===== src/rtl/note_player_pkg.sv =====
// Shared types and widths for the note player and its frequency ROM.
// No logic here; everything is compile-time constants.
package note_player_pkg;

  localparam int STATE_WIDTH     = 2;
  localparam int NOTE_WIDTH      = 6;
  localparam int DURATION_WIDTH  = 6;
  localparam int PHASE_WIDTH_DEF = 20;

  typedef enum logic [STATE_WIDTH-1:0] {
    IDLE = 2'd0,
    LOAD = 2'd1,
    PLAY = 2'd2,
    DONE = 2'd3
  } state_t;

endpackage


===== src/rtl/note_player_frequency_rom.sv =====
// Note number to phase step, registered output; 1 cycle read latency.
// Entry n = round(440 * 2^((n-49)/12) * 2^20 / 48000); entry 0 (rest) is 0.
module frequency_rom
  import note_player_pkg::*;
#(
  parameter int PHASE_WIDTH = PHASE_WIDTH_DEF
) (
  input  logic                   clk,
  input  logic [NOTE_WIDTH-1:0]  addr,
  output logic [PHASE_WIDTH-1:0] dout
);

  logic [19:0] entry;

  always_comb begin
    entry = '0;
    case (addr)
      6'd1:  entry = 20'd601;
      6'd2:  entry = 20'd636;
      6'd3:  entry = 20'd674;
      6'd4:  entry = 20'd714;
      6'd5:  entry = 20'd757;
      6'd6:  entry = 20'd802;
      6'd7:  entry = 20'd850;
      6'd8:  entry = 20'd900;
      6'd9:  entry = 20'd954;
      6'd10: entry = 20'd1010;
      6'd11: entry = 20'd1070;
      6'd12: entry = 20'd1134;
      6'd13: entry = 20'd1201;
      6'd14: entry = 20'd1273;
      6'd15: entry = 20'd1349;
      6'd16: entry = 20'd1429;
      6'd17: entry = 20'd1514;
      6'd18: entry = 20'd1604;
      6'd19: entry = 20'd1699;
      6'd20: entry = 20'd1800;
      6'd21: entry = 20'd1907;
      6'd22: entry = 20'd2021;
      6'd23: entry = 20'd2141;
      6'd24: entry = 20'd2268;
      6'd25: entry = 20'd2403;
      6'd26: entry = 20'd2546;
      6'd27: entry = 20'd2697;
      6'd28: entry = 20'd2858;
      6'd29: entry = 20'd3028;
      6'd30: entry = 20'd3208;
      6'd31: entry = 20'd3398;
      6'd32: entry = 20'd3600;
      6'd33: entry = 20'd3815;
      6'd34: entry = 20'd4041;
      6'd35: entry = 20'd4282;
      6'd36: entry = 20'd4536;
      6'd37: entry = 20'd4806;
      6'd38: entry = 20'd5092;
      6'd39: entry = 20'd5395;
      6'd40: entry = 20'd5715;
      6'd41: entry = 20'd6055;
      6'd42: entry = 20'd6415;
      6'd43: entry = 20'd6797;
      6'd44: entry = 20'd7201;
      6'd45: entry = 20'd7629;
      6'd46: entry = 20'd8083;
      6'd47: entry = 20'd8563;
      6'd48: entry = 20'd9072;
      6'd49: entry = 20'd9612;
      6'd50: entry = 20'd10184;
      6'd51: entry = 20'd10789;
      6'd52: entry = 20'd11431;
      6'd53: entry = 20'd12110;
      6'd54: entry = 20'd12830;
      6'd55: entry = 20'd13593;
      6'd56: entry = 20'd14402;
      6'd57: entry = 20'd15258;
      6'd58: entry = 20'd16165;
      6'd59: entry = 20'd17127;
      6'd60: entry = 20'd18145;
      6'd61: entry = 20'd19224;
      6'd62: entry = 20'd20367;
      6'd63: entry = 20'd21578;
      default: entry = '0;
    endcase
  end

  always_ff @(posedge clk) begin
    dout <= PHASE_WIDTH'(entry);
  end

endmodule


===== src/rtl/note_player.sv =====
// Plays one note: ROM step lookup, phase accumulator on sample strobes, beat countdown to note_done.
// Load-to-PLAY is 2 cycles; all outputs registered; no backpressure, strobes are never dropped.
module note_player
  import note_player_pkg::*;
#(
  parameter int PHASE_WIDTH = PHASE_WIDTH_DEF,
  parameter int ADDR_WIDTH  = 10
) (
  input  logic                      clk,
  input  logic                      reset,
  input  logic                      play_enable,
  input  logic [NOTE_WIDTH-1:0]     note,
  input  logic [DURATION_WIDTH-1:0] duration,
  input  logic                      load_new_note,
  input  logic                      beat,
  input  logic                      generate_next_sample,
  output logic [ADDR_WIDTH-1:0]     sample_addr,
  output logic                      rest,
  output logic                      sample_ready,
  output logic                      note_done,
  output logic                      busy
);

  state_t                    state, state_nxt;
  logic [NOTE_WIDTH-1:0]     note_reg;
  logic [NOTE_WIDTH-1:0]     rom_addr;
  logic [DURATION_WIDTH-1:0] dur_reg;
  logic [DURATION_WIDTH-1:0] remaining;
  logic [PHASE_WIDTH-1:0]    phase;
  logic [PHASE_WIDTH-1:0]    step;
  logic [PHASE_WIDTH-1:0]    rom_dout;
  logic                      advance;
  logic                      rest_nxt;
  logic                      busy_nxt;
  logic                      done_nxt;

  assign advance     = (state == PLAY) && play_enable;
  assign sample_addr = phase[PHASE_WIDTH-1 -: ADDR_WIDTH];

  // The ROM must see the incoming note on the load edge so its data is ready during LOAD.
  assign rom_addr = load_new_note ? note : note_reg;

  frequency_rom #(
    .PHASE_WIDTH (PHASE_WIDTH)
  ) u_frequency_rom (
    .clk  (clk),
    .addr (rom_addr),
    .dout (rom_dout)
  );

  always_comb begin
    state_nxt = state;
    if (load_new_note) begin
      state_nxt = LOAD;
    end else begin
      case (state)
        IDLE: state_nxt = IDLE;
        LOAD: state_nxt = (dur_reg == '0) ? DONE : PLAY;
        PLAY: if (advance && beat && remaining <= DURATION_WIDTH'(1)) state_nxt = DONE;
        DONE: state_nxt = IDLE;
        default: state_nxt = IDLE;
      endcase
    end
    rest_nxt = !((state_nxt == PLAY) && play_enable && (note_reg != '0));
    busy_nxt = (state_nxt == LOAD) || (state_nxt == PLAY);
    done_nxt = (state_nxt == DONE);
  end

  always_ff @(posedge clk or negedge reset) begin
    if (!reset) begin
      state     <= IDLE;
      note_reg  <= '0;
      dur_reg   <= '0;
      remaining <= '0;
      step      <= '0;
      phase     <= '0;
    end else begin
      state <= state_nxt;
      if (load_new_note) begin
        note_reg <= note;
        dur_reg  <= duration;
        phase    <= '0;
      end else begin
        if (state == LOAD) begin
          step      <= rom_dout;
          remaining <= dur_reg;
        end
        if (advance && beat && remaining > DURATION_WIDTH'(1)) begin
          remaining <= remaining - DURATION_WIDTH'(1);
        end
        if (advance && generate_next_sample) begin
          phase <= phase + step;
        end
      end
    end
  end

  always_ff @(posedge clk or negedge reset) begin
    if (!reset) begin
      sample_ready <= 1'b0;
      note_done    <= 1'b0;
      busy         <= 1'b0;
      rest         <= 1'b1;
    end else begin
      sample_ready <= generate_next_sample;
      note_done    <= done_nxt;
      busy         <= busy_nxt;
      rest         <= rest_nxt;
    end
  end

endmodule


===== config.mk =====
export PLATFORM = asap7
export DESIGN_NAME = note_player
export DESIGN_NICKNAME = d
export VERILOG_FILES = /design/src/rtl/note_player_pkg.sv /design/src/rtl/note_player_frequency_rom.sv /design/src/rtl/note_player.sv
export SDC_FILE = /design/constraint.sdc
export NUM_CORES = 1
export LEC_CHECK = 0
export ABC_AREA = 1
export BUFFER_PORTS_ARGS = -buffer_cell BUFx2_ASAP7_75t_R
export CAP_MARGIN = 15
export CORE_MARGIN = 1.2
export CORE_UTILIZATION = 40
export CORNER = BC
export DETAILED_ROUTE_END_ITERATION = 10
export GPL_TIMING_DRIVEN = 0
export RECOVER_POWER = 100
export REMOVE_ABC_BUFFERS = 1
export SETUP_SLACK_MARGIN = 5.0
export SYNTH_ARGS = -nofsm -noshare
export SYNTH_HDL_FRONTEND = slang
export SYNTH_SLANG_ARGS = --single-unit

===== constraint.sdc =====
# times in ps, capacitances in fF
create_clock -name clk -period 450 [get_ports clk]
set_input_delay 22.5 -clock clk [delete_from_list [all_inputs] [get_ports clk]]
set_output_delay 22.5 -clock clk [all_outputs]
set_load 5 [all_outputs]

==> flow_metrics.env, run 1 <==
export IMPL_p_int_uw=413
export IMPL_cts_buffers=9
export IMPL_start_kind="primary input"
export IMPL_dp_hpwl_um=1110
export IMPL_tightest_slew_ps=205
export IMPL_ir_worst_vdd_mv=2.09
export IMPL_top_layer_used="M5"
export IMPL_slew_headroom_pct=36.0
export IMPL_combinationalPowerShare_pct=39.9
export IMPL_remaining_drc_errors=0
export IMPL_dr_first_iter_drc_count=142
export IMPL_clkLatencyLatePin_ps=48
export IMPL_ys_top_cells_by_count="INVx1 (77), NOR2x1 (73), NAND2x1 (69)"
export IMPL_synth_comb_area_leader="compound AO/OA/AOI/OAI gates"
export IMPL_synth_simple_area_share_pct=23.4
export IMPL_drt_first_pass_iters=4
export IMPL_status="finished, final reports clean"
export IMPL_crit_slowest_cell="INVx1"
export IMPL_io_pins=32
export IMPL_place_gp_congestion=0.531
export IMPL_clk_path_buf_depth=2
export IMPL_antennaDiodeCount=0
export IMPL_cts_resized=0
export IMPL_root_buffer="BUFx4"
export IMPL_dr_wl_m4_um=96
export IMPL_crit_path_end_kind="flop"
export IMPL_num_nets_final=734
export IMPL_max_stage_delay_ps=120
export IMPL_top_regs="phase (20), step (15), u_frequency_rom.dout (15)"
export IMPL_netlist_area_leader_share_pct=28.4
export IMPL_postCtsSetupRepairBufs=0
export IMPL_grt_ovfl_total=0
export IMPL_coreArea_um2=193
export IMPL_synth_ff_type="DFFASRHQNx1"
export IMPL_die_height_um=16.4
export IMPL_hold_viol=0
export IMPL_yosysSeqAreaShare_pct=33.9
export IMPL_drive_gt1_share_pct=21.4
export IMPL_synth_compound_area_share_pct=29.5
export IMPL_synthTopCellsByArea="DFFASRHQNx1 (28%), OAI21x1 (9.6%), NOR2x1 (8.1%)"
export IMPL_yosys_warnings=2
export IMPL_vias=5397
export IMPL_yosys_area_top_type="DFFASRHQNx1"
export IMPL_period_share_pct=89.5
export IMPL_largest_reg_flops=20
export IMPL_required_ps=486
export IMPL_m2_length_um=575
export IMPL_grt_max_degree=60
export IMPL_crit_arrival_ps=439
export IMPL_cts_tree="done"
export IMPL_rsz0062_at_grt="false"
export IMPL_fp_dieW_um=16.4
export IMPL_finalSetupViolCount=0
export IMPL_p_leak_uw=0.0442
export IMPL_power_uw=697
export IMPL_grt_pass1_vias=5200
export IMPL_synth_xor_area_share_pct=4.27
export IMPL_initial_core_util_pct=40.9
export IMPL_area_growth_synth_to_final_pct=9.65
export IMPL_p_per_area_nw_per_um2=8060
export IMPL_top_register="phase"
export IMPL_synth_seq_cells=74
export IMPL_path_cells="BUFx2 -> OAI21x1 -> INVx1 -> NOR2x1 -> INVx1 -> OA21x2 -> NAND2x1 -> NOR2x1 -> AOI21x1"
export IMPL_max_cap_violations=0
export IMPL_wl_m3_um=762
export IMPL_grt_usage_pct=6.82
export IMPL_wirelength_um=1460
export IMPL_syn_inst=631
export IMPL_dieArea_um2=270
export IMPL_fin_skew_ps=4.31
export IMPL_grt_pass1_wl_um=2420
export IMPL_clock_fmax_mhz=2480
export IMPL_syn_cell_area_um2=78.9
export IMPL_synth_avg_cell_area_um2=0.125
export IMPL_min_period_ps=403
export IMPL_holdBufCountCts=16
export IMPL_antenna_left=0
export IMPL_timing_final_max_slew_violations=0
export IMPL_min_path_type="in -> reg"
export IMPL_switching_share_pct=40.7
export IMPL_setup_tns_ps=0
export IMPL_num_rows=51
export IMPL_critPathMaxFanout=30
export IMPL_async_reset_ff_share_pct=79.7
export IMPL_power_share_clock_pct=21.6
export IMPL_wl_per_cell_um=1.77
export IMPL_clk_pin_slew_worst_paths_ps=18
export IMPL_final_util_pct=44.9
export IMPL_power_frac_seq_pct=38.5
export IMPL_io_buffer_count=31
export IMPL_clock_sinks=74
export IMPL_synth_cell_types=39
export IMPL_synthAdderAreaFrac_pct=0.758
export IMPL_yosysMostFrequentCell="INVx1"
export IMPL_criticalPathCategory="in -> reg"
export IMPL_vias_per_cell=6.57
export IMPL_power_switching_uw=284
export IMPL_h_tree_depth=3
-- per-stage QoR --
step | setup WS (ps) | hold slack (ps) | area, um2 | instances
floorplan | 118 | -3.29 | 78.6 | 657
global placement | 3.47 | 24.8 | 83.9 | 790
detailed placement | 3.37 | 24.8 | 83.9 | 790
CTS | 55.4 | 1.28 | 86.5 | 822
global route | 35.0 | 1.16 | 86.5 | 822
finish | 47.1 | 2.25 | 86.5 | 822
-- logic make-up after synthesis --
| family | after synthesis |
|---|---|
| xor+xnor | 21 |
| flops | 74 |
| compound gates | 215 |
| simple gates | 202 |
| fa+ha+maj | 4 |
| other cells | 1 |
| buf+inv | 114 |
-- worst max-delay path: cells and delay by family --
family | cells | cell delay [ps]
compound gates | 3 | 136
simple gates | 3 | 73
buf+inv | 3 | 187
-- cell type report --
type | count | area (um2)
multi-input cells | 442 | 45.7
repair buffers | 47 | 3.43
tie cells | 59 | 2.58
fillers | 1026 | 106
flip-flops and latches | 74 | 26.7
clock buffers | 11 | 1.06
clock inverters | 5 | 0.394
well taps | 102 | 2.97
inverters | 82 | 3.65
-- metal layers --
metal	GRT usage, %	vias up
M1	-	2166
M2	15.4	3006
M3	14.6	203
M4	1.60	22
M5	1.43	0
M6	0	0
M7	0	-
-- power by group through the flow --
| stage | Sequential (uW) | Combinational [uW] | Clock, uW |
|---|---|---|---|
| after CTS | 269 | 278 | 154 |
| after global routing | 271 | 290 | 161 |
| after global placement | 274 | 272 | 0 |
| after detailed placement | 275 | 274 | 0 |
| final | 268 | 278 | 151 |
| after floorplan | 271 | 241 | 0 |
-- worst paths after layout --
| kind | cells after the start | slack [ps] | endpoint | from |
|---|---|---|---|---|
| setup / recovery | 9 | 47 | u_frequency_rom.dout[5]$_DFF_P_ | load_new_note |
| hold / removal | 3 | 2 | rest$_DFF_PN1_ | play_enable |
| setup reg to reg | 8 | 53 | u_frequency_rom.dout[5]$_DFF_P_ | note_reg[3]$_DFF_PN0_ |
| hold reg to reg | 1 | 28 | step[6]$_DFFE_PN0P_ | u_frequency_rom.dout[6]$_DFF_P_ |
| max in group asynchronous | 1 | 362 | rest$_DFF_PN1_ | reset |
| min in group asynchronous | 1 | 11 | phase[15]$_DFFE_PN0P_ | reset |
-- placed cells by master (no fill, tap or decap), drive strengths merged --
cell type,instances
INV,87
NOR2,74
NAND2,74
OAI21,65
AO21,65
DFFASRHQN,59
TIEHI,59
BUF,58
AOI21,36
OA21,26
AND2,22
AND3,16
DFFHQN,15
XNOR2,12
XOR2,9
OR2,6
OAI22,6
AOI22,4
OA211,4
AO32,4
AO22,3
NOR3,3
AND4,3
MAJ,3
AO221,1
NAND3,1
AOI211,1
OR5,1
OR4,1
OR3,1
FA,1
No activity file was read; power rests on OpenSTA's default activity.
==> run 2, diff against run 1 <==
CORE_UTILIZATION = 61   (was 40)
PLACE_DENSITY = 0.82   (was not set)
==> run 2 against run 1 <==
Against the previous run:
- sequential power is essentially flat
- flip-flop and latch count is the same
- power grew 3.0%
- setup slack gained 3.3 ps
- hold slack gained 0.96 ps
- core utilization grew 24 points
- via count grew 2.1%
- clock skew shrank 0.56 ps
- first-iteration DRC count shrank 42%
- clock power grew 14%
==> flow_metrics.env, run 2 (synthesized netlist as in run 1, its figures left out) <==
export IMPL_status="finished, final reports clean"
export IMPL_grt_pass1_vias=5123
export IMPL_period_share_pct=88.8
export IMPL_num_nets_final=734
export IMPL_wl_m3_um=759
export IMPL_largest_reg_flops=20
export IMPL_grt_ovfl_total=0
export IMPL_io_pins=32
export IMPL_rsz0062_at_grt="false"
export IMPL_crit_buf_inv=3
export IMPL_postCtsSetupRepairBufs=0
export IMPL_cts_buffers=9
export IMPL_grt_pass1_wl_um=2330
export IMPL_clock_sinks=74
export IMPL_max_stage_delay_ps=118
export IMPL_fin_skew_ps=3.75
export IMPL_clock_fmax_mhz=2500
export IMPL_setup_tns_ps=0
export IMPL_start_kind="primary input"
export IMPL_final_cell_mix="INVx1 (79), NOR2x1 (73), NAND2x1 (69)"
export IMPL_fp_dieW_um=13.8
export IMPL_cts_resized=0
export IMPL_dr_first_iter_drc_count=82
export IMPL_coreArea_um2=125
export IMPL_remaining_drc_errors=0
export IMPL_register_area_um2=26.7
export IMPL_p_int_uw=436
export IMPL_crit_path_end_kind="flop"
export IMPL_path_cells="BUFx2 -> OAI21x1 -> INVx1 -> NOR2x1 -> INVx1 -> OA21x2 -> NAND2x1 -> NOR2x1 -> AOI21x1"
export IMPL_wl_per_cell_um=1.74
export IMPL_io_buffer_count=31
export IMPL_criticalPathCategory="in -> reg"
export IMPL_switching_share_pct=39.3
export IMPL_clkLatencyLatePin_ps=48
export IMPL_power_switching_uw=282
export IMPL_drt_first_pass_iters=2
export IMPL_antennaDiodeCount=0
export IMPL_max_cap_violations=0
export IMPL_wirelength_um=1390
export IMPL_vias=5508
export IMPL_grt_max_degree=60
export IMPL_num_rows=41
export IMPL_top_register="phase"
export IMPL_power_frac_seq_pct=37.5
export IMPL_dp_hpwl_um=1060
export IMPL_slew_headroom_pct=38.7
export IMPL_top_regs="phase (20), step (15), u_frequency_rom.dout (15)"
export IMPL_final_util_pct=69.0
export IMPL_root_buffer="BUFx4"
export IMPL_m2_length_um=483
export IMPL_area_growth_synth_to_final_pct=9.24
export IMPL_final_fill_count=669
export IMPL_dieArea_um2=190
export IMPL_crit_arrival_ps=436
export IMPL_ir_worst_vdd_mv=5.18
export IMPL_tightest_slew_ps=196
export IMPL_grt_usage_pct=9.14
export IMPL_min_period_ps=400
export IMPL_power_share_clock_pct=23.9
export IMPL_cts_tree="done"
export IMPL_required_ps=486
export IMPL_die_height_um=13.8
export IMPL_crit_slowest_cell="INVx1"
export IMPL_clk_path_buf_depth=2
export IMPL_clk_pin_slew_worst_paths_ps=18
export IMPL_crit_family="buffers and inverters"
export IMPL_vias_per_cell=6.88
export IMPL_p_per_area_nw_per_um2=8330
export IMPL_fin_area_um2=86.2
export IMPL_multiInputGateArea_um2=45.7
export IMPL_dr_wl_m4_um=112
export IMPL_min_path_type="in -> reg"
export IMPL_drive_gt1_share_pct=21.3
export IMPL_p_leak_uw=0.0445
export IMPL_h_tree_depth=3
export IMPL_hold_viol=0
export IMPL_place_gp_congestion=0.527
export IMPL_finalSetupViolCount=0
export IMPL_initial_core_util_pct=63.1
export IMPL_timing_final_max_slew_violations=0
export IMPL_hold_ws_ps=3.21
export IMPL_dpl_cell_area_um2=83.3
export IMPL_final_common_cell="INVx1"
export IMPL_combinationalPowerShare_pct=38.6
export IMPL_critPathMaxFanout=30
export IMPL_antenna_left=0
[run 2: repair_timing]
item | CTS | global route
endpoints found under the hold margin | 7 | 1
hold buffers | 15 | 1
setup endpoints to repair | 0 | 0
[run 2: path summary, 6_finish.rpt]
kind,from,to,slack (ps),cells after the start
min reg2reg,u_frequency_rom.dout[1]$_DFF_P_,step[1]$_DFFE_PN0P_,30,1
min,play_enable,rest$_DFF_PN1_,3,3
max,load_new_note,u_frequency_rom.dout[5]$_DFF_P_,50,9
max in group asynchronous,reset,rest$_DFF_PN1_,373,1
min in group asynchronous,reset,phase[17]$_DFFE_PN0P_,10,1
max reg2reg,note_reg[3]$_DFF_PN0_,u_frequency_rom.dout[5]$_DFF_P_,56,8
[run 2: tightest hold or removal path, delay by kind of cell]
kind / cells / cell delay [ps]
buffers and inverters: 2 / 17
and+or+nand+nor: 1 / 23
[run 2: stage by stage]
step	cells	total power [uW]	setup slack [ps]
final	801	718	50.4
after global placement	770	543	12.7
after floorplan	657	512	118
after CTS	800	718	61.4
after detailed placement	770	548	8.63
after global routing	801	740	44.6
[run 2: final cells by class]
cell class	count	share of cell area (%)
timing repair buffer	47	3.98
multi-input combinational	442	53.0
tap	82	2.78
clock buffer	12	1.68
sequential	74	31.0
clock inverter	3	0.322
tie	59	3.00
inverter	82	4.23
[run 2: metal layers]
layer / up-vias / global-route usage, % / part of all wire (%)
M7: - / 0 / 0
M1: 2165 / - / -
M3: 280 / 20.0 / 54
M2: 3022 / 19.8 / 35
M5: 0 / 2.79 / 2.8
M4: 41 / 1.75 / 8.0
M6: 0 / 0 / 0
[run 2: power groups by stage]
stage / combinational [uW] / clock, uW / sequential [uW]
after floorplan: 241 / 0 / 271
after global placement: 269 / 0 / 274
after detailed placement: 273 / 0 / 275
after CTS: 276 / 173 / 269
after global routing: 289 / 180 / 271
final: 277 / 172 / 269
==> run 3, diff against run 2 <==
MAX_ROUTING_LAYER = M5   (was not set)
==> run 3 against run 2 <==
Against the previous run:
- flip-flop and latch count is the same
- via count shrank 0.25%
- first-iteration DRC count up 2.4%
- hold slack got worse by 0.27 ps
- setup slack worse by 2.8 ps
- register-to-register slack barely moved
- clock-buffer cell count did not move
- sequential power about the same
- critical path type unchanged
- largest cell class unchanged
==> flow_metrics.env, run 3 (synthesized netlist as in run 1, its figures left out) <==
export IMPL_status="finished, final reports clean"
export IMPL_initial_core_util_pct=63.1
export IMPL_io_pins=32
export IMPL_slew_headroom_pct=36.4
export IMPL_top_register="phase"
export IMPL_h_tree_depth=3
export IMPL_timing_final_ws_setup_ps=47.6
export IMPL_ir_worst_vdd_mv=5.19
export IMPL_combinationalPowerShare_pct=38.6
export IMPL_num_rows=41
export IMPL_final_cell_mix="INVx1 (79), NOR2x1 (73), NAND2x1 (69)"
export IMPL_clock_fmax_mhz=2490
export IMPL_holdBufCountCts=15
export IMPL_finalSetupViolCount=0
export IMPL_hold_depth=3
export IMPL_min_period_ps=402
export IMPL_clk_path_buf_depth=2
export IMPL_power_frac_seq_pct=37.4
export IMPL_grt_pass1_vias=5113
export IMPL_instances_no_fill=801
export IMPL_crit_path_end_kind="flop"
export IMPL_drive_gt1_share_pct=21.3
export IMPL_setup_tns_ps=0
export IMPL_tightest_slew_ps=204
export IMPL_min_path_type="in -> reg"
export IMPL_die_height_um=13.8
export IMPL_power_switching_uw=282
export IMPL_max_cap_violations=0
export IMPL_wl_per_cell_um=1.74
export IMPL_remaining_drc_errors=0
export IMPL_dieArea_um2=190
export IMPL_timing_final_max_slew_violations=0
export IMPL_io_buffer_count=31
export IMPL_period_share_pct=89.4
export IMPL_critPathMaxFanout=30
export IMPL_wirelength_um=1400
export IMPL_antennaDiodeCount=0
export IMPL_final_fill_count=669
export IMPL_grt_usage_pct=11.9
export IMPL_p_per_area_nw_per_um2=8340
export IMPL_dr_first_iter_drc_count=84
export IMPL_top_regs="phase (20), step (15), u_frequency_rom.dout (15)"
export IMPL_fp_dieW_um=13.8
export IMPL_p_int_uw=436
export IMPL_vias=5494
export IMPL_drt_first_pass_iters=4
export IMPL_coreArea_um2=125
export IMPL_vias_per_cell=6.86
export IMPL_r2r_cells=8
export IMPL_grt_ovfl_total=0
export IMPL_root_buffer="BUFx4"
export IMPL_cts_buffers=9
export IMPL_place_inst=770
export IMPL_antenna_left=0
export IMPL_crit_arrival_ps=439
export IMPL_area_growth_synth_to_final_pct=9.24
export IMPL_post_place_ws_ps=8.47
export IMPL_place_gp_congestion=0.567
export IMPL_cts_resized=0
export IMPL_switching_share_pct=39.3
export IMPL_hold_viol=0
export IMPL_grt_pass1_wl_um=2330
export IMPL_clkLatencyLatePin_ps=48
export IMPL_rsz0062_at_grt="false"
export IMPL_start_kind="primary input"
export IMPL_grt_max_degree=60
export IMPL_power_share_clock_pct=23.9
export IMPL_largest_reg_flops=20
export IMPL_criticalPathCategory="in -> reg"
export IMPL_clk_pin_slew_worst_paths_ps=18
export IMPL_required_ps=486
export IMPL_num_nets_final=734
export IMPL_p_leak_uw=0.0445
export IMPL_fin_skew_ps=3.88
export IMPL_cts_tree="done"
export IMPL_final_util_pct=69.0
export IMPL_clock_sinks=74
export IMPL_postCtsSetupRepairBufs=0
export IMPL_final_common_cell="INVx1"
export IMPL_dp_hpwl_um=1060
[run 3: power groups by stage]
| stage | Clock [uW] | Combinational (uW) | Sequential [uW] |
|---|---|---|---|
| finish | 172 | 278 | 269 |
| global route | 180 | 289 | 271 |
| CTS | 173 | 276 | 269 |
| detailed placement | 0 | 273 | 275 |
| global placement | 0 | 269 | 274 |
| floorplan | 0 | 241 | 271 |
[run 3: area by class of cell]
type	instances	area, um2	share of cell area (%)
Inverter	82	3.65	4.23
Tie cell	59	2.58	3.00
Clock buffer	12	1.44	1.68
Clock inverter	3	0.277	0.322
Sequential cell	74	26.7	31.0
Tap cell	82	2.39	2.78
Multi-Input combinational cell	442	45.7	53.0
Timing Repair Buffer	47	3.43	3.98
[run 3: path summary, 6_finish.rpt]
kind                                                      start                         endpoint  slack [ps]
worst max register to register            note_reg[3]$_DFF_PN0_  u_frequency_rom.dout[5]$_DFF_P_          55
worst max-delay path                              load_new_note  u_frequency_rom.dout[5]$_DFF_P_          48
worst min register to register  u_frequency_rom.dout[1]$_DFF_P_              step[1]$_DFFE_PN0P_          29
max in group asynchronous                                 reset                   rest$_DFF_PN1_         367
worst min-delay path                                play_enable                   rest$_DFF_PN1_           3
min in group asynchronous                                 reset            phase[17]$_DFFE_PN0P_           7
[run 3: critical path, cell delays in order]
cell and delay, ps:
BUFx2 46, OAI21x1 102, INVx1 118, NOR2x1 57, INVx1 20, OA21x2 22
NAND2x1 9, NOR2x1 9, AOI21x1 11
[run 3: routing by layer]
layer  GRT usage, %  up-vias  wire length, um  share of wire (%)
M2             19.9     3032              499                 36
M3             20.0      262              758                 54
M6                -        0                0                  0
M5             2.85        0               39                2.8
M1                -     2165                -                  -
M7                -        -                0                  0
M4             1.67       35               99                7.1
[run 3: stage by stage]
stage	hold WS [ps]	cell area, um2	total power (uW)
after detailed placement	24.9	83.3	548
after global routing	0.804	86.2	740
after global placement	24.7	83.3	543
after floorplan	-3.29	78.6	512
after CTS	0.312	86.1	718
final	2.94	86.2	718
